<file path="src/rtl/amo_pkg.sv">
// Opcode constants, FSM state type and small helpers for the RV32A atomic sequencer.
package amo_pkg;

    localparam int XLEN = 32;

    localparam logic [4:0] F5_ADD  = 5'b00000;
    localparam logic [4:0] F5_SWAP = 5'b00001;
    localparam logic [4:0] F5_LR   = 5'b00010;
    localparam logic [4:0] F5_SC   = 5'b00011;
    localparam logic [4:0] F5_XOR  = 5'b00100;
    localparam logic [4:0] F5_OR   = 5'b01000;
    localparam logic [4:0] F5_AND  = 5'b01100;
    localparam logic [4:0] F5_MIN  = 5'b10000;
    localparam logic [4:0] F5_MAX  = 5'b10100;
    localparam logic [4:0] F5_MINU = 5'b11000;
    localparam logic [4:0] F5_MAXU = 5'b11100;

    typedef enum logic [2:0] {
        S_IDLE,
        S_RD_REQ,
        S_RD_WAIT,
        S_WR_REQ,
        S_DONE
    } amo_state_t;

    function automatic logic f5_legal(input logic [4:0] f5);
        case (f5)
            F5_ADD, F5_SWAP, F5_LR, F5_SC, F5_XOR, F5_OR,
            F5_AND, F5_MIN, F5_MAX, F5_MINU, F5_MAXU: return 1'b1;
            default:                                  return 1'b0;
        endcase
    endfunction

endpackage

</file>
<file path="src/rtl/amo_if.sv">
// Pipeline command, data-memory port and reservation-set port of the atomic sequencer.
// slave = the sequencer itself, master = pipeline/memory/reservation side.
interface amo_if;
    import amo_pkg::*;

    logic            start_i;
    logic [4:0]      funct5_i;
    logic [XLEN-1:0] addr_i;
    logic [XLEN-1:0] rs2_i;
    logic [4:0]      rd_i;

    logic            busy_o;
    logic            done_o;
    logic            err_o;
    logic            rd_we_o;
    logic [4:0]      rd_o;
    logic [XLEN-1:0] result_o;

    logic            mem_req_o;
    logic            mem_we_o;
    logic [XLEN-1:0] mem_addr_o;
    logic [XLEN-1:0] mem_wdata_o;
    logic            mem_ready_i;
    logic            mem_rvalid_i;
    logic [XLEN-1:0] mem_rdata_i;

    logic            rsv_set_o;
    logic            rsv_clr_o;
    logic [XLEN-1:0] rsv_addr_o;
    logic            rsv_valid_i;
    logic [XLEN-1:0] rsv_addr_i;

    modport slave (
        input  start_i, funct5_i, addr_i, rs2_i, rd_i,
        input  mem_ready_i, mem_rvalid_i, mem_rdata_i,
        input  rsv_valid_i, rsv_addr_i,
        output busy_o, done_o, err_o, rd_we_o, rd_o, result_o,
        output mem_req_o, mem_we_o, mem_addr_o, mem_wdata_o,
        output rsv_set_o, rsv_clr_o, rsv_addr_o
    );

    modport master (
        output start_i, funct5_i, addr_i, rs2_i, rd_i,
        output mem_ready_i, mem_rvalid_i, mem_rdata_i,
        output rsv_valid_i, rsv_addr_i,
        input  busy_o, done_o, err_o, rd_we_o, rd_o, result_o,
        input  mem_req_o, mem_we_o, mem_addr_o, mem_wdata_o,
        input  rsv_set_o, rsv_clr_o, rsv_addr_o
    );

endinterface

</file>
<file path="src/rtl/amo_alu.sv">
// Purpose: computes the value an AMO writes back from the old memory word and rs2.
// Latency: purely combinational.
// Backpressure: none; the caller decides when the result is used.
module amo_alu
    import amo_pkg::*;
(
    input  logic [4:0]      funct5,
    input  logic [XLEN-1:0] old_val,
    input  logic [XLEN-1:0] rs2_val,
    output logic [XLEN-1:0] new_val
);

    logic s_lt;
    logic u_lt;

    // rs2 strictly less than old; equal operands therefore keep the old value.
    assign s_lt = $signed(rs2_val) < $signed(old_val);
    assign u_lt = rs2_val < old_val;

    always_comb begin
        new_val = old_val;
        case (funct5)
            F5_ADD:  new_val = old_val + rs2_val;
            F5_SWAP: new_val = rs2_val;
            F5_XOR:  new_val = old_val ^ rs2_val;
            F5_OR:   new_val = old_val | rs2_val;
            F5_AND:  new_val = old_val & rs2_val;
            F5_MIN:  new_val = s_lt ? rs2_val : old_val;
            F5_MAX:  new_val = (!s_lt && (rs2_val != old_val)) ? rs2_val : old_val;
            F5_MINU: new_val = u_lt ? rs2_val : old_val;
            F5_MAXU: new_val = (!u_lt && (rs2_val != old_val)) ? rs2_val : old_val;
            default: new_val = old_val;
        endcase
    end

endmodule

</file>
<file path="src/rtl/amo_unit.sv">
// Purpose: sequences LR.W / SC.W / AMO*.W as read-modify-write on the data port and drives the reservation set.
// Latency: best case LR 3, SC hit 2, AMO 4, SC miss / error 1 cycle from start to done.
// Backpressure: requests held stable until mem_ready_i; start_i ignored while busy (not queued).
module amo_unit
    import amo_pkg::*;
(
    input  logic  clk,
    input  logic  rst,
    amo_if.slave  bus
);

    amo_state_t      state;
    logic [4:0]      op_q;
    logic [4:0]      rd_q;
    logic [XLEN-1:0] rs2_q;
    logic [XLEN-1:0] old_q;
    logic [XLEN-1:0] result_q;
    logic [XLEN-1:0] mem_addr_q;
    logic [XLEN-1:0] mem_wdata_q;
    logic [XLEN-1:0] rsv_addr_q;
    logic            done_q;
    logic            err_q;
    logic            rd_we_q;
    logic            req_q;
    logic            we_q;
    logic            set_q;
    logic            clr_q;
    logic            clr_pend;

    logic            launch_hit;
    logic            launch_bad;
    logic [XLEN-1:0] alu_new;

    assign launch_hit = bus.rsv_valid_i && (bus.rsv_addr_i == bus.addr_i);
    assign launch_bad = (bus.addr_i[1:0] != 2'b00) || !f5_legal(bus.funct5_i);

    // ALU works on the read data as it arrives so the write can be issued next cycle.
    amo_alu u_alu (
        .funct5  (op_q),
        .old_val (bus.mem_rdata_i),
        .rs2_val (rs2_q),
        .new_val (alu_new)
    );

    always_ff @(posedge clk or negedge rst) begin
        if (!rst) begin
            state       <= S_IDLE;
            op_q        <= '0;
            rd_q        <= '0;
            rs2_q       <= '0;
            old_q       <= '0;
            result_q    <= '0;
            mem_addr_q  <= '0;
            mem_wdata_q <= '0;
            rsv_addr_q  <= '0;
            done_q      <= 1'b0;
            err_q       <= 1'b0;
            rd_we_q     <= 1'b0;
            req_q       <= 1'b0;
            we_q        <= 1'b0;
            set_q       <= 1'b0;
            clr_q       <= 1'b0;
            clr_pend    <= 1'b0;
        end else begin
            done_q  <= 1'b0;
            err_q   <= 1'b0;
            rd_we_q <= 1'b0;
            set_q   <= 1'b0;
            clr_q   <= 1'b0;
            case (state)
                S_IDLE: begin
                    if (bus.start_i) begin
                        op_q       <= bus.funct5_i;
                        rd_q       <= bus.rd_i;
                        rs2_q      <= bus.rs2_i;
                        mem_addr_q <= bus.addr_i;
                        clr_pend   <= launch_hit;
                        if (launch_bad) begin
                            state  <= S_DONE;
                            done_q <= 1'b1;
                            err_q  <= 1'b1;
                        end else if (bus.funct5_i == F5_SC) begin
                            if (launch_hit) begin
                                state       <= S_WR_REQ;
                                req_q       <= 1'b1;
                                we_q        <= 1'b1;
                                mem_wdata_q <= bus.rs2_i;
                            end else begin
                                // Lost reservation: report failure without touching memory.
                                state    <= S_DONE;
                                done_q   <= 1'b1;
                                result_q <= XLEN'(1);
                                rd_we_q  <= (bus.rd_i != 5'd0);
                                clr_q    <= 1'b1;
                            end
                        end else begin
                            state <= S_RD_REQ;
                            req_q <= 1'b1;
                            we_q  <= 1'b0;
                        end
                    end
                end
                S_RD_REQ: begin
                    if (bus.mem_ready_i) begin
                        req_q <= 1'b0;
                        state <= S_RD_WAIT;
                    end
                end
                S_RD_WAIT: begin
                    if (bus.mem_rvalid_i) begin
                        old_q <= bus.mem_rdata_i;
                        if (op_q == F5_LR) begin
                            state      <= S_DONE;
                            done_q     <= 1'b1;
                            result_q   <= bus.mem_rdata_i;
                            rd_we_q    <= (rd_q != 5'd0);
                            set_q      <= 1'b1;
                            rsv_addr_q <= mem_addr_q;
                        end else begin
                            state       <= S_WR_REQ;
                            req_q       <= 1'b1;
                            we_q        <= 1'b1;
                            mem_wdata_q <= alu_new;
                        end
                    end
                end
                S_WR_REQ: begin
                    if (bus.mem_ready_i) begin
                        req_q    <= 1'b0;
                        we_q     <= 1'b0;
                        state    <= S_DONE;
                        done_q   <= 1'b1;
                        rd_we_q  <= (rd_q != 5'd0);
                        clr_q    <= clr_pend;
                        result_q <= (op_q == F5_SC) ? '0 : old_q;
                    end
                end
                S_DONE: begin
                    state <= S_IDLE;
                end
                default: begin
                    state <= S_IDLE;
                    req_q <= 1'b0;
                    we_q  <= 1'b0;
                end
            endcase
        end
    end

    assign bus.busy_o      = (state != S_IDLE);
    assign bus.done_o      = done_q;
    assign bus.err_o       = err_q;
    assign bus.rd_we_o     = rd_we_q;
    assign bus.rd_o        = rd_q;
    assign bus.result_o    = result_q;
    assign bus.mem_req_o   = req_q;
    assign bus.mem_we_o    = we_q;
    assign bus.mem_addr_o  = mem_addr_q;
    assign bus.mem_wdata_o = mem_wdata_q;
    assign bus.rsv_set_o   = set_q;
    assign bus.rsv_clr_o   = clr_q;
    assign bus.rsv_addr_o  = rsv_addr_q;

endmodule

</file>
<file path="src/flat_wrapper.sv">
// flat-port wrapper written by rule: the top's interface ports become plain ports
module amo_unit_flat import amo_pkg::*;
  (clk, rst, bus_start_i, bus_funct5_i, bus_addr_i, bus_rs2_i, bus_rd_i, bus_mem_ready_i, bus_mem_rvalid_i, bus_mem_rdata_i, bus_rsv_valid_i, bus_rsv_addr_i, bus_busy_o, bus_done_o, bus_err_o, bus_rd_we_o, bus_rd_o, bus_result_o, bus_mem_req_o, bus_mem_we_o, bus_mem_addr_o, bus_mem_wdata_o, bus_rsv_set_o, bus_rsv_clr_o, bus_rsv_addr_o);
  amo_if bus_i ();
  input  logic clk;
  input  logic rst;
  input wire logic [$bits(bus_i.start_i)-1:0] bus_start_i;
  input wire logic [$bits(bus_i.funct5_i)-1:0] bus_funct5_i;
  input wire logic [$bits(bus_i.addr_i)-1:0] bus_addr_i;
  input wire logic [$bits(bus_i.rs2_i)-1:0] bus_rs2_i;
  input wire logic [$bits(bus_i.rd_i)-1:0] bus_rd_i;
  input wire logic [$bits(bus_i.mem_ready_i)-1:0] bus_mem_ready_i;
  input wire logic [$bits(bus_i.mem_rvalid_i)-1:0] bus_mem_rvalid_i;
  input wire logic [$bits(bus_i.mem_rdata_i)-1:0] bus_mem_rdata_i;
  input wire logic [$bits(bus_i.rsv_valid_i)-1:0] bus_rsv_valid_i;
  input wire logic [$bits(bus_i.rsv_addr_i)-1:0] bus_rsv_addr_i;
  output wire logic [$bits(bus_i.busy_o)-1:0] bus_busy_o;
  output wire logic [$bits(bus_i.done_o)-1:0] bus_done_o;
  output wire logic [$bits(bus_i.err_o)-1:0] bus_err_o;
  output wire logic [$bits(bus_i.rd_we_o)-1:0] bus_rd_we_o;
  output wire logic [$bits(bus_i.rd_o)-1:0] bus_rd_o;
  output wire logic [$bits(bus_i.result_o)-1:0] bus_result_o;
  output wire logic [$bits(bus_i.mem_req_o)-1:0] bus_mem_req_o;
  output wire logic [$bits(bus_i.mem_we_o)-1:0] bus_mem_we_o;
  output wire logic [$bits(bus_i.mem_addr_o)-1:0] bus_mem_addr_o;
  output wire logic [$bits(bus_i.mem_wdata_o)-1:0] bus_mem_wdata_o;
  output wire logic [$bits(bus_i.rsv_set_o)-1:0] bus_rsv_set_o;
  output wire logic [$bits(bus_i.rsv_clr_o)-1:0] bus_rsv_clr_o;
  output wire logic [$bits(bus_i.rsv_addr_o)-1:0] bus_rsv_addr_o;
  assign bus_i.start_i = bus_start_i;
  assign bus_i.funct5_i = bus_funct5_i;
  assign bus_i.addr_i = bus_addr_i;
  assign bus_i.rs2_i = bus_rs2_i;
  assign bus_i.rd_i = bus_rd_i;
  assign bus_i.mem_ready_i = bus_mem_ready_i;
  assign bus_i.mem_rvalid_i = bus_mem_rvalid_i;
  assign bus_i.mem_rdata_i = bus_mem_rdata_i;
  assign bus_i.rsv_valid_i = bus_rsv_valid_i;
  assign bus_i.rsv_addr_i = bus_rsv_addr_i;
  assign bus_busy_o = bus_i.busy_o;
  assign bus_done_o = bus_i.done_o;
  assign bus_err_o = bus_i.err_o;
  assign bus_rd_we_o = bus_i.rd_we_o;
  assign bus_rd_o = bus_i.rd_o;
  assign bus_result_o = bus_i.result_o;
  assign bus_mem_req_o = bus_i.mem_req_o;
  assign bus_mem_we_o = bus_i.mem_we_o;
  assign bus_mem_addr_o = bus_i.mem_addr_o;
  assign bus_mem_wdata_o = bus_i.mem_wdata_o;
  assign bus_rsv_set_o = bus_i.rsv_set_o;
  assign bus_rsv_clr_o = bus_i.rsv_clr_o;
  assign bus_rsv_addr_o = bus_i.rsv_addr_o;
  amo_unit u_core (.clk(clk), .rst(rst), .bus(bus_i));
endmodule
</file>
<file path="config.mk">
export PLATFORM = asap7
export DESIGN_NAME = amo_unit_flat
export DESIGN_NICKNAME = d
export VERILOG_FILES = /design/src/rtl/amo_pkg.sv /design/src/rtl/amo_if.sv /design/src/rtl/amo_alu.sv /design/src/rtl/amo_unit.sv /design/src/flat_wrapper.sv
export SDC_FILE = /design/constraint.sdc
export NUM_CORES = 1
export LEC_CHECK = 0
export BUFFER_PORTS_ARGS = -buffer_cell BUFx2_ASAP7_75t_R
export CAP_MARGIN = 40
export CORE_MARGIN = 1
export CORE_UTILIZATION = 45
export CORNER = TC
export CTS_BUF_LIST = BUFx4_ASAP7_75t_R BUFx8_ASAP7_75t_R
export DETAILED_ROUTE_END_ITERATION = 8
export PLACE_DENSITY = 0.72
export SYNTH_ARGS = -nofsm -noshare
export SYNTH_HDL_FRONTEND = slang
export SYNTH_SLANG_ARGS = --single-unit
export TNS_END_PERCENT = 50
</file>
<file path="constraint.sdc">
# times in ps, capacitances in fF
create_clock -name clk -period 570 [get_ports clk]
set_input_delay 57 -clock clk [delete_from_list [all_inputs] [get_ports clk]]
set_output_delay 57 -clock clk [all_outputs]
set_load 2 [all_outputs]
</file>
<file path="asap7_excerpts/config.mk">
# Some lines of asap7/config.mk
# The design's config.mk overrides what is set with ?=.
export DONT_USE_CELLS          = *x1p*_ASAP7* *xp*_ASAP7*
export DONT_USE_CELLS          += SDF* ICG*
export PLACE_DENSITY ?= 0.60
export MIN_ROUTING_LAYER       ?= M2
export MIN_CLK_ROUTING_LAYER   ?= M4
export MAX_ROUTING_LAYER       ?= M7
</file>
<file path="asap7_excerpts/tech.lef">
# Some lines of asap7/lef/asap7_tech_1x_201209.lef
LAYER M1
  TYPE ROUTING ;
  DIRECTION VERTICAL ;
  PITCH 0.036 ;
  WIDTH 0.018 ;
END M1
LAYER M2
  TYPE ROUTING ;
  DIRECTION HORIZONTAL ;
  WIDTH 0.018 ;
  PITCH 0.045 0.036 ;
END M2
LAYER M3
  TYPE ROUTING ;
  DIRECTION VERTICAL ;
  PITCH 0.036 ;
  WIDTH 0.018 ;
END M3
LAYER M4
  TYPE ROUTING ;
  DIRECTION HORIZONTAL ;
  PITCH 0.048 ;
  WIDTH 0.024 ;
END M4
LAYER M5
  TYPE ROUTING ;
  DIRECTION VERTICAL ;
  PITCH 0.048 ;
  WIDTH 0.024 ;
END M5
LAYER M6
  TYPE ROUTING ;
  DIRECTION HORIZONTAL ;
  PITCH 0.064 ;
  WIDTH 0.032 ;
END M6
LAYER M7
  TYPE ROUTING ;
  DIRECTION VERTICAL ;
  PITCH 0.064 ;
  WIDTH 0.032 ;
  TYPE ROUTING ;
  DIRECTION VERTICAL ;
END M7
# Some lines of asap7/lef/asap7sc7p5t_28_R_1x_220121a.lef
SITE asap7sc7p5t
  CLASS CORE ;
  SIZE 0.054 BY 0.270 ;
END asap7sc7p5t
</file>
<file path="asap7_excerpts/setRC.tcl">
# Some lines of asap7/setRC.tcl
# Resistance in kohm and capacitance in fF, per um of wire. Final timing uses extracted values instead.
set_layer_rc -layer M2 -resistance 4.62311E-02 -capacitance 1.84542E-01
set_layer_rc -layer M3 -resistance 3.63251E-02 -capacitance 1.53955E-01
set_layer_rc -layer M4 -resistance 2.03083E-02 -capacitance 1.89434E-01
set_layer_rc -layer M5 -resistance 1.93005E-02 -capacitance 1.71593E-01
set_layer_rc -layer M6 -resistance 1.18619E-02 -capacitance 1.76146E-01
set_layer_rc -layer M7 -resistance 1.25311E-02 -capacitance 1.47030E-01
set_wire_rc -signal -resistance 3.23151E-02 -capacitance 1.73323E-01
set_wire_rc -clock -resistance 5.13971E-02 -capacitance 1.44549E-01
</file>
<file path="asap7_excerpts/cells.lib">
/* An excerpt, not the whole library; the values are those that the flow read. It holds, for a
   selection of cell families, the type with the most total area after synthesis (run 1). Some cells
   of the worst setup path after synthesis (run 1) are included. Some of that path's arcs have their
   delay table, with only the index points near the path's slews and loads. Where several tables fit
   an arc's edges, the slowest sets its delay; tables that set no delay on this path are left out.
   The other tables are samples, cut to their first index points. All files have the units and
   conditions of the first. Everything else is left out. */
/* asap7/lib/NLDM/asap7sc7p5t_AO_RVT_TT_nldm_211120.lib.gz */
library (asap7sc7p5t_AO_RVT_TT_nldm_211120) {
  delay_model : table_lookup;
  capacitive_load_unit (1,ff);
  leakage_power_unit : "1pW";
  time_unit : "1ps";
  voltage_unit : "1V";
  nom_temperature : 25;
  nom_voltage : 0.7;
  operating_conditions (PVT_0P7V_25C) {
    process : 1;
    temperature : 25;
    voltage : 0.7;
  }
  lu_table_template (delay_template_7x7_x1) {
    variable_1 : input_net_transition;
    variable_2 : total_output_net_capacitance;
  }
  power_lut_template (power_template_7x7_x1) {
    variable_1 : input_transition_time;
    variable_2 : total_output_net_capacitance;
  }
  cell (AO21x1_ASAP7_75t_R) {
    area : 0.08748;
    leakage_power () {
      value : 121.333;
    }
    pin (Y) {
      direction : output;
      function : "(A1 * A2) + (B)";
      timing () {
        related_pin : "B";
        timing_sense : positive_unate;
        timing_type : combinational;
        when : "(!A1 * A2)";
        cell_fall (delay_template_7x7_x1) {
          index_1 ("5, 10, 20, 40");
          index_2 ("1.44, 2.88");
          values ( \
            "23.8612, 29.1279", \
            "25.1099, 30.3734", \
            "27.6486, 32.9208", \
            "32.0751, 37.433" \
          );
        }
      }
      internal_power () {
        related_pin : "B";
        when : "(!A1 * !A2)";
        rise_power (power_template_7x7_x1) {
          index_1 ("5, 10");
          index_2 ("0.72, 1.44");
          values ( \
            "0.101072, 0.105126", \
            "0.096912, 0.100737" \
          );
        }
      }
    }
    pin (A1) {
      direction : input;
      capacitance : 0.556025;
      rise_capacitance : 0.556025;
      fall_capacitance : 0.547479;
    }
    pin (A2) {
      direction : input;
      capacitance : 0.57002;
      rise_capacitance : 0.57002;
      fall_capacitance : 0.56961;
    }
    pin (B) {
      direction : input;
      capacitance : 0.570737;
      rise_capacitance : 0.56451;
      fall_capacitance : 0.570737;
    }
  }
}
/* asap7/lib/NLDM/asap7sc7p5t_INVBUF_RVT_TT_nldm_220122.lib.gz */
library (asap7sc7p5t_INVBUF_RVT_TT_nldm_211120) {
  lu_table_template (delay_template_7x7_x1) {
    variable_1 : input_net_transition;
    variable_2 : total_output_net_capacitance;
  }
  cell (BUFx2_ASAP7_75t_R) {
    area : 0.0729;
    pin (Y) {
      direction : output;
      function : "A";
      timing () {
        related_pin : "A";
        timing_sense : positive_unate;
        timing_type : combinational;
        cell_fall (delay_template_7x7_x1) {
          index_1 ("10, 20");
          index_2 ("2.88, 5.76, 11.52, 23.04");
          values ( \
            "23.2247, 28.4881, 38.1668, 57.0363", \
            "26.8191, 32.0155, 41.7962, 60.6564" \
          );
        }
      }
    }
    pin (A) {
      direction : input;
      capacitance : 0.534279;
      rise_capacitance : 0.534279;
      fall_capacitance : 0.53423;
    }
  }
}
/* asap7/lib/NLDM/asap7sc7p5t_OA_RVT_TT_nldm_211120.lib.gz */
library (asap7sc7p5t_OA_RVT_TT_nldm_211120) {
  lu_table_template (delay_template_7x7_x1) {
    variable_1 : input_net_transition;
    variable_2 : total_output_net_capacitance;
  }
  cell (OA21x2_ASAP7_75t_R) {
    area : 0.10206;
    leakage_power () {
      value : 177.822;
    }
    pin (Y) {
      direction : output;
      function : "(A1 * B) + (A2 * B)";
      timing () {
        related_pin : "A1";
        timing_sense : positive_unate;
        timing_type : combinational;
        cell_rise (delay_template_7x7_x1) {
          index_1 ("10, 20, 40, 80");
          index_2 ("2.88, 5.76, 11.52");
          values ( \
            "26.2269, 32.6024, 44.4034", \
            "29.4723, 35.859, 47.6353", \
            "35.1185, 41.488, 53.3278", \
            "42.889, 49.3248, 61.2205" \
          );
        }
      }
    }
    pin (A1) {
      direction : input;
      capacitance : 0.554684;
      rise_capacitance : 0.547145;
      fall_capacitance : 0.554684;
    }
    pin (A2) {
      direction : input;
      capacitance : 0.584891;
      rise_capacitance : 0.583924;
      fall_capacitance : 0.584891;
    }
    pin (B) {
      direction : input;
      capacitance : 0.572654;
      rise_capacitance : 0.572654;
      fall_capacitance : 0.565111;
    }
  }
}
/* asap7/lib/NLDM/asap7sc7p5t_SEQ_RVT_TT_nldm_220123.lib */
library (asap7sc7p5t_SEQ_RVT_TT_nldm_220123) {
  lu_table_template (delay_template_7x7) {
    variable_1 : input_net_transition;
    variable_2 : total_output_net_capacitance;
  }
  power_lut_template (passive_power_template_7x1) {
    variable_1 : input_transition_time;
  }
  cell (DFFASRHQNx1_ASAP7_75t_R) {
    area : 0.37908;
    leakage_power () {
      value : 288.555;
    }
    pin (QN) {
      direction : output;
      function : "IQN";
      timing () {
        related_pin : "CLK";
        timing_sense : non_unate;
        timing_type : rising_edge;
        cell_rise (delay_template_7x7) {
          index_1 ("5, 10, 20");
          index_2 ("2.88, 5.76");
          values ( \
            "65.0016, 79.1087", \
            "66.7304, 80.8384", \
            "70.0939, 84.197" \
          );
        }
      }
    }
    pin (CLK) {
      direction : input;
      capacitance : 0.462899;
      rise_capacitance : 0.462899;
      fall_capacitance : 0.461096;
      internal_power () {
        when : "(!D * !RESETN * !SETN * !QN)";
        rise_power (passive_power_template_7x1) {
          index_1 ("5, 10");
          values ( \
            "0.267014, 0.264108" \
          );
        }
      }
    }
    pin (D) {
      direction : input;
      capacitance : 0.561679;
      rise_capacitance : 0.561679;
      fall_capacitance : 0.558755;
    }
    pin (RESETN) {
      direction : input;
      capacitance : 0.73979;
      rise_capacitance : 0.73979;
      fall_capacitance : 0.737324;
    }
    pin (SETN) {
      direction : input;
      capacitance : 1.07945;
      rise_capacitance : 1.07724;
      fall_capacitance : 1.07945;
    }
    ff (IQN,IQNN) {
      clear : "!SETN";
      clocked_on : "CLK";
      next_state : "!D";
      preset : "!RESETN";
    }
  }
}
/* asap7/lib/NLDM/asap7sc7p5t_SIMPLE_RVT_TT_nldm_211120.lib.gz */
library (asap7sc7p5t_SIMPLE_RVT_TT_nldm_211120) {
  lu_table_template (delay_template_7x7_x1) {
    variable_1 : input_net_transition;
    variable_2 : total_output_net_capacitance;
  }
  cell (NOR2x1_ASAP7_75t_R) {
    area : 0.08748;
    pin (Y) {
      direction : output;
      function : "(!A * !B)";
      timing () {
        related_pin : "B";
        timing_sense : negative_unate;
        timing_type : combinational;
        cell_fall (delay_template_7x7_x1) {
          index_1 ("10, 20");
          index_2 ("0.72, 1.44");
          values ( \
            "9.06089, 11.5417", \
            "11.6821, 14.8341" \
          );
        }
      }
    }
    pin (A) {
      direction : input;
      capacitance : 1.00136;
      rise_capacitance : 0.963743;
      fall_capacitance : 1.00136;
    }
    pin (B) {
      direction : input;
      capacitance : 1.01718;
      rise_capacitance : 1.01718;
      fall_capacitance : 1.01471;
    }
  }
  cell (OR3x1_ASAP7_75t_R) {
    area : 0.08748;
    pin (Y) {
      direction : output;
      function : "(A) + (B) + (C)";
      timing () {
        related_pin : "C";
        timing_sense : positive_unate;
        timing_type : combinational;
        cell_fall (delay_template_7x7_x1) {
          index_1 ("20, 40");
          index_2 ("0.72, 1.44");
          values ( \
            "31.1625, 34.7543", \
            "34.8504, 38.4776" \
          );
        }
      }
    }
    pin (A) {
      direction : input;
      capacitance : 0.591509;
      rise_capacitance : 0.591509;
      fall_capacitance : 0.589412;
    }
    pin (B) {
      direction : input;
      capacitance : 0.553062;
      rise_capacitance : 0.541743;
      fall_capacitance : 0.553062;
    }
    pin (C) {
      direction : input;
      capacitance : 0.553348;
      rise_capacitance : 0.540973;
      fall_capacitance : 0.553348;
    }
  }
  cell (XNOR2x2_ASAP7_75t_R) {
    area : 0.16038;
    pin (Y) {
      direction : output;
      function : "(A * B) + (!A * !B)";
      timing () {
        related_pin : "A";
        timing_sense : negative_unate;
        timing_type : combinational;
        when : "!B";
        cell_fall (delay_template_7x7_x1) {
          index_1 ("40, 80");
          index_2 ("2.88, 5.76, 11.52");
          values ( \
            "46.8208, 52.7563, 63.0091", \
            "53.332, 59.2533, 69.5114" \
          );
        }
      }
    }
    pin (A) {
      direction : input;
      capacitance : 0.972655;
      rise_capacitance : 0.968393;
      fall_capacitance : 0.972655;
    }
    pin (B) {
      direction : input;
      capacitance : 0.940348;
      rise_capacitance : 0.940348;
      fall_capacitance : 0.83577;
    }
  }
}
</file>
## Use of the excerpt's cells after synthesis (run 1)

Cells by type:

| cell type | number | area (um^2) |
|---|---|---|
| DFFASRHQNx1 | 213 | 80.744 |
| AO21x1 | 205 | 17.933 |
| OA21x2 | 117 | 11.941 |
| BUFx2 | 112 | 8.165 |
| XNOR2x2 | 42 | 6.736 |
| OR3x1 | 34 | 2.974 |
| NOR2x1 | 28 | 2.449 |
| other types (40) | 975 | 92.773 |
| all cells | 1726 | 223.716 |

## Worst setup path after synthesis (run 1), arc by arc

No wires, ideal clock.

- Kind: register -> register
- Launch clock arrival: 0.0 ps

Arc by arc:

| cell type | pins | edge in and out | input slew (ps) | fanout | load (fF) | cell delay (ps) |
|---|---|---|---|---|---|---|
| DFFASRHQNx1 | CLK->QN | rise->rise | 0.0 | 7 | 4.80 | 72.7 |
| XNOR2x2 | A->Y | rise->fall | 55.3 | 5 | 3.22 | 50.0 |
| OR4x1 | B->Y | fall->fall | 18.6 | 2 | 1.16 | 39.7 |
| OR4x1 | A->Y | fall->fall | 17.3 | 3 | 1.66 | 39.3 |
| OR3x1 | C->Y | fall->fall | 20.7 | 1 | 0.57 | 30.5 |
| AO21x1 | B->Y | fall->fall | 11.0 | 2 | 1.53 | 25.7 |
| AOI21x1 | A2->Y | fall->rise | 15.1 | 3 | 3.76 | 24.9 |
| OA21x2 | A1->Y | rise->rise | 39.4 | 5 | 3.08 | 35.4 |
| NOR2x1 | B->Y | rise->fall | 19.7 | 2 | 1.05 | 13.0 |
| BUFx2 | A->Y | fall->fall | 16.5 | 10 | 5.91 | 31.0 |
| OA211x2 | A2->Y | fall->fall | 24.2 | 1 | 0.48 | 34.6 |
| AO221x1 | B2->Y | fall->fall | 12.3 | 1 | 1.25 | 32.0 |
| OAI21x1 | B->Y | fall->rise | 15.8 | 1 | 0.56 | 8.6 |

- Arrival time: 437.5 ps
- Data required time: 543.1 ps
- Slack: 105.6 ps

==> results.yml, run 1 <==
power:
  p_sw_share_pct: 41.5
  p_comb_share_pct: 60.9
  power_density_nw_per_um2: 12500
  irDropWorstVdd_mv: 3.18
  internal_power_uw: 1910
  power.switching_uw: 1350
  clockPowerShare_pct: 12.5
  power.leakage_uw: 0.183
  p_seq_share_pct: 26.7
cells_and_area:
  area_growth_pct: 16.1
  final_nets: 2310
  drive_gt1_share_pct: 37.9
  final_cell_area_um2: 260
  antennaDiodeCount: 0
logic_synthesis:
  synth_compound_area_share_pct: 29.3
  yosys.area_share.adder_pct: 2.11
  ys_top_cells_by_count: "INVx1 (266), DFFASRHQNx1 (213), AO21x1 (205), AND2x2 (124), OA21x2 (117)"
  synth.area.top_cells: "DFFASRHQNx1 (36%), AO21x1 (8.0%), AO221x1 (5.5%)"
  synth_simple_gate_area_share_pct: 17.3
  avgSynthCellArea_um2: 0.130
  synth_most_common_cell: "INVx1"
  synth_comb_area_leader: "compound AO/OA/AOI/OAI gates"
  yosysUniqueCellTypes: 47
  synth-async-reset-ratio_pct: 100
  syn_area_um2: 224
  synth-main-ff-cell: "DFFASRHQNx1"
  netlist_instances: 1726
  seq_area_frac_synth_pct: 36.1
  synth_xor_area_share_pct: 5.57
  ys_seq_elements: 213
  post-synth-top-area-cell: "DFFASRHQNx1"
  yosys_warnings: 1
  synth_top_cell_area_share_pct: 36.1
global_route:
  grt_overflow: 0
  grt_pass1_wl_mm: 9.44
  grt_max_degree: 75
  grt_pass1_vias: 16900
  grt_usage_pct: 12.7
route:
  viasPerCell: 8.06
  drt_iter0_drc: 464
  drc: 0
  detail_route.wl_per_cell_um: 2.74
  ant_nets: 0
  dr.pass1.iters: 6
  routed_wirelength_mm: 6.43
  vias: 19000
flow_run:
  cap_violations: 0
floorplanning:
  die-area_um2: 590
  core_um2: 493
  start_util_pct: 45.4
  die_h_um: 24.3
  num_rows: 82
  die_w_um: 24.3
  num_io_pins: 285
worst_setup_path:
  reg2regPathDepth: 11
  crit_path_max_fanout: 10
  timing.rr.start: "u_core.rs2_q[29]"
  crit_top_cell: "OR3x1"
  slowest_delay_ps: 85
  r2r_slack_ps: 43
  worstPathRequired_ps: 637
  end_kind: "register"
  worstPathArrival_ps: 594
  startpoint_type: "register"
  slowest_stage: "DFFASRHQNx1"
  reg2reg_to: "u_core.bus.mem_wdata_o[9]"
  critical_path.cell_chain: "XNOR2x1 -> OR3x2 -> OR3x1 -> OR3x1 -> NOR2x1 -> AO22x2 -> OA21x2 -> OR3x1 -> AO221x1 -> OA21x2 -> OA211x2"
  crit_type: "reg -> reg"
clock_tree:
  hold_buffers: 8
  htree_levels: 1
  cts_tree: "built"
  cts.sinks: 213
  clkLatencyLatePin_ps: 89
  cts_buffers: 28
  ctsRootBufferMaster: "BUFx8"
  cts.repair_timing.setup_buffer_count: 0
  clock_path_buffers: 3
  clk_pin_slew_worst_paths_ps: 16
  cts_resized: 0
sta:
  fin_skew_ps: 8.40
  final_max_slew_viol_count: 0
  max_freq_mhz: 1900
  period_share_pct: 92.4
  tightest_slew_ps: 205
  rsz0062_at_grt: "no"
  relSlewSlack_pct: 35.9
  postLayoutSetupSlackWorst_ps: 43.2
  setup_viol: 0
  hold_viol: 0
  period_minus_slack_ps: 527
  fin_tns_setup_ps: 0
place:
  gp_congestion: 0.618
  port_buffers: 284
  place_area_um2: 252
  dp_hpwl_mm: 4.61
  place_ws_ps: 41.6
worst_hold_path:
  hold-path-cell-count: 2
  hp-class: "in -> reg"
  worstHoldStart: "bus_mem_rdata_i[13]"
  min_to: "u_core.old_q[13]"
run_status:
  status: "finished, final reports clean"
==> sequential cells by signal (all words and copies together) (netlist names), 3 cells and up <==
signal / cells
u_core.rs2_q: 32
u_core.bus.rsv_addr_o: 32
u_core.bus.mem_wdata_o: 32
u_core.bus.result_o: 32
u_core.op_q: 5
u_core.bus.rd_o: 5
u_core.old_q: 32
u_core.state: 3
u_core.bus.mem_addr_o: 32
==> placed cells by master, fill, tap and decap left out, types with 7 or more instances in the layout <==
cell / n
BUFx2: 291
DFFASRHQNx1: 213
MAJx2: 36
AO32x1: 11
NAND2x1: 76
OR3x1: 34
OR4x1: 33
OA21x2: 117
INVx1: 266
NOR2x1: 28
AND3x1: 69
AOI21x1: 18
BUFx6f: 7
OAI21x1: 32
XNOR2x2: 42
TIEHIx1: 213
AO22x1: 26
OAI22x1: 11
BUFx3: 25
AND2x2: 124
OA22x2: 9
XOR2x2: 28
AO221x1: 84
BUFx4: 11
OA211x2: 38
OR2x2: 42
BUFx8: 34
XNOR2x1: 7
AO21x1: 205
==> cell type report <==
class,instances,area (um2)
flip-flops and latches,213,80.7
fillers,2663,233
well taps,164,4.78
repair buffers,323,24.4
clock buffers,45,7.07
inverters,267,11.7
tie cells,213,9.32
clock inverters,5,0.306
multi-input cells,1120,121
==> stage by stage <==
step / hold slack (ps) / instances / util (%) / power (uW)
finish: 4.55 / 2350 / 52.7 / 3260
CTS: 0.737 / 2350 / 52.7 / 3250
detailed placement: 58.0 / 2292 / 51.1 / 2840
floorplan: 35.8 / 1938 / - / 2460
global route: 0.481 / 2350 / 52.7 / 3370
global placement: 57.3 / 2292 / 51.1 / 2820
==> how the worst max path moves through the flow <==
stage                                    from                         end  slack [ps]
after floorplan              u_core.rs2_q[20]  u_core.bus.mem_wdata_o[15]         106
after global placement    bus_mem_rdata_i[22]  u_core.bus.mem_wdata_o[13]          49
after detailed placement  bus_mem_rdata_i[22]  u_core.bus.mem_wdata_o[13]          42
after CTS                    u_core.rs2_q[29]  u_core.bus.mem_wdata_o[13]          48
after global routing         u_core.rs2_q[29]  u_core.bus.mem_wdata_o[13]          29
final                        u_core.rs2_q[29]   u_core.bus.mem_wdata_o[9]          43
==> routing by layer <==
metal	up-vias	track usage, %	wire length [um]
M7	-	0	0
M6	0	0	0
M5	2	3.75	339
M4	314	4.35	922
M3	1661	25.1	3000
M2	10400	29.0	2170
M1	6609	-	-
==> worst max-delay path: cells and delay by family, from the launching register on <==
| family | cells | cell delay, ps |
|---|---|---|
| and+or+nand+nor | 5 | 211 |
| xor gates and xnor gates | 1 | 44 |
| DFF | 1 | 85 |
| AOI/OAI and AO/OA | 5 | 162 |
==> power by group through the flow <==
stage / Clock (uW) / Combinational, uW / Sequential, uW
floorplan: 0 / 1630 / 832
global placement: 0 / 1950 / 874
detailed placement: 0 / 1960 / 877
CTS: 410 / 1970 / 868
global route: 425 / 2060 / 881
finish: 406 / 1980 / 869
==> cells by family after synthesis <==
logic type	after synthesis
AO/OA/AOI/OAI	580
XOR/XNOR	77
adder cells (fa/ha/maj)	36
buffers and inverters	392
flip-flops	213
other	1
AND/OR/NAND/NOR	427
Power figures use the tool's default switching activity.
==> run 2, diff against run 1 <==
--- a/config.mk
+++ b/config.mk
@@ -12,7 +12,7 @@
 export CORNER = TC
 export CTS_BUF_LIST = BUFx4_ASAP7_75t_R BUFx8_ASAP7_75t_R
 export DETAILED_ROUTE_END_ITERATION = 8
-export PLACE_DENSITY = 0.72
+export PLACE_DENSITY_LB_ADDON = 0.3
 export SYNTH_ARGS = -nofsm -noshare
 export SYNTH_HDL_FRONTEND = slang
 export SYNTH_SLANG_ARGS = --single-unit
==> run 2 against run 1 <==
  * Critical path depth did not move
  * Combinational power hardly changed
  * Maximum frequency fell by 0.90%
  * Die area unchanged
  * Clock power about the same
  * Design area rose by 0.15%
  * Cell count is essentially flat
  * Setup slack got worse by 4.8 ps
  * Clock skew fell by 0.65 ps
  * Routed wire length up 3.2%
==> results.yml, run 2 (synthesis results as in run 1) <==
worst_setup_path:
  worstPathRequired_ps: 639
  crit_type: "reg -> reg"
  timing.rr.start: "u_core.rs2_q[29]"
  r2r_slack_ps: 38
  critical_path.cell_chain: "XNOR2x1 -> OR3x2 -> OR3x1 -> OR3x1 -> NOR2x1 -> AO22x2 -> OA21x2 -> OR3x1 -> AO221x1 -> OA21x2 -> OA211x2"
  reg2reg_to: "u_core.bus.mem_wdata_o[9]"
  crit_top_cell: "OR3x1"
  crit_path_max_fanout: 10
  slowest_delay_ps: 85
  end_kind: "register"
  slowest_stage: "DFFASRHQNx1"
  startpoint_type: "register"
  reg2regPathDepth: 11
  worstPathArrival_ps: 601
sta:
  rsz0062_at_grt: "no"
  max_freq_mhz: 1880
  period_minus_slack_ps: 532
  final_max_slew_viol_count: 0
  period_share_pct: 93.3
  hold_viol: 0
  fin_tns_setup_ps: 0
  relSlewSlack_pct: 22.9
  setup_viol: 0
  fin_skew_ps: 7.75
  tightest_slew_ps: 247
global_route:
  grt_pass1_vias: 16800
  grt_max_degree: 99
  m4_usage_pct: 3.92
  gr-usage-m2_pct: 30.2
  grt_util_m3_pct: 26.1
  grt_pass1_wl_mm: 9.60
  grt_usage_pct: 13.0
  grt_overflow: 0
  grt.busiest_layer: "M2"
place:
  gp_congestion: 0.622
  port_buffers: 284
  dp_hpwl_mm: 4.78
  dp_cells: 2295
  place_area_um2: 252
route:
  routed_wirelength_mm: 6.63
  ant_nets: 0
  vias: 19100
  m2Wirelength_mm: 2.26
  m4_length_um: 924
  viasPerCell: 8.14
  drc: 0
  route.m3.wl_mm: 3.12
  detail_route.wl_per_cell_um: 2.82
  dr.pass1.iters: 4
  drt_iter0_drc: 555
worst_hold_path:
  worstHoldStart: "bus_start_i"
  min_to: "u_core.state[0]"
  hold-path-cell-count: 3
  hp-class: "in -> reg"
power:
  power.switching_uw: 1360
  internal_power_uw: 1920
  power.leakage_uw: 0.184
  clockPowerShare_pct: 12.4
  fin_total_pwr_uw: 3280
  irDropWorstVdd_mv: 3.50
  p_comb_share_pct: 61.4
  p_sw_share_pct: 41.5
  p_seq_share_pct: 26.2
  power_density_nw_per_um2: 12600
run_status:
  status: "finished, final reports clean"
cells_and_area:
  final_common_cell: "BUFx2"
  area_growth_pct: 16.3
  final_nets: 2313
  final_cell_area_um2: 260
  antennaDiodeCount: 0
  layout.cells.non_filler: 2351
  fillers: 2648
  drive_gt1_share_pct: 38.0
  layout_common_cells: "BUFx2 (291), INVx1 (266), DFFASRHQNx1 (213), TIEHIx1 (213), AO21x1 (205)"
clock_tree:
  cts.sinks: 213
  clock_path_buffers: 3
  cts.repair_timing.setup_buffer_count: 0
  ctsRootBufferMaster: "BUFx8"
  htree_levels: 1
  clk_pin_slew_worst_paths_ps: 16
  cts_buffers: 28
  cts_tree: "built"
  clkLatencyLatePin_ps: 87
floorplanning:
  start_util_pct: 45.4
  die_w_um: 24.3
  num_io_pins: 285
  num_rows: 82
  die_h_um: 24.3
  core_um2: 493
  die-area_um2: 590
flow_run:
  cap_violations: 0
-- run 2: worst max-delay path: cells and delay by family (launching register included) --
family | cells | cell delay (ps)
flops | 1 | 85
compound gates | 5 | 162
simple gates | 5 | 216
xor+xnor | 1 | 45
-- run 2: worst max-delay path by stage --
stage                                 endpoint  slack [ps]                 from
finish               u_core.bus.mem_wdata_o[9]          38     u_core.rs2_q[29]
global placement    u_core.bus.mem_wdata_o[13]          46  bus_mem_rdata_i[28]
global route         u_core.bus.mem_wdata_o[9]          34     u_core.rs2_q[29]
floorplan           u_core.bus.mem_wdata_o[15]         106     u_core.rs2_q[20]
CTS                  u_core.bus.mem_wdata_o[9]          48     u_core.rs2_q[27]
detailed placement   u_core.bus.mem_wdata_o[9]          38  bus_mem_rdata_i[28]
-- run 2: cell type report --
class	count	area, um2	area share (%)
multi-input cells	1120	121	46.7
well taps	164	4.78	1.84
repair buffers	326	24.7	9.51
tie cells	213	9.32	3.58
clock inverters	4	0.262	0.101
flip-flops and latches	213	80.7	31.0
inverters	267	11.7	4.49
clock buffers	44	7.19	2.76
-- run 2: per-layer routing --
metal  part of all wire [%]  up-vias
M5                      5.0        6
M2                       34    10400
M1                        -     6617
M7                        0        -
M6                    0.045        2
M3                       47     1768
M4                       14      312
-- run 2: metrics by stage --
stage          hold slack, ps  setup WS, ps  utilization (%)
3_3_place_gp             57.2          46.2             51.1
6_report                 4.16          38.4             52.8
3_5_place_dp             57.7          38.2             51.2
2_1_floorplan            35.8           106                -
5_1_grt                 0.545          33.6             52.8
4_1_cts                 0.725          48.1             52.8
-- run 2: repair_timing --
action,CTS,global route
resized for setup,0,0
hold endpoints to repair,53,9
hold buffers,7,1
-- run 2: power groups by stage --
stage / clock, uW / sequential, uW / combinational (uW)
2_1_floorplan: 0 / 832 / 1630
3_3_place_gp: 0 / 864 / 1970
3_5_place_dp: 0 / 865 / 1990
4_1_cts: 411 / 856 / 2000
5_1_grt: 426 / 868 / 2090
6_report: 407 / 858 / 2010
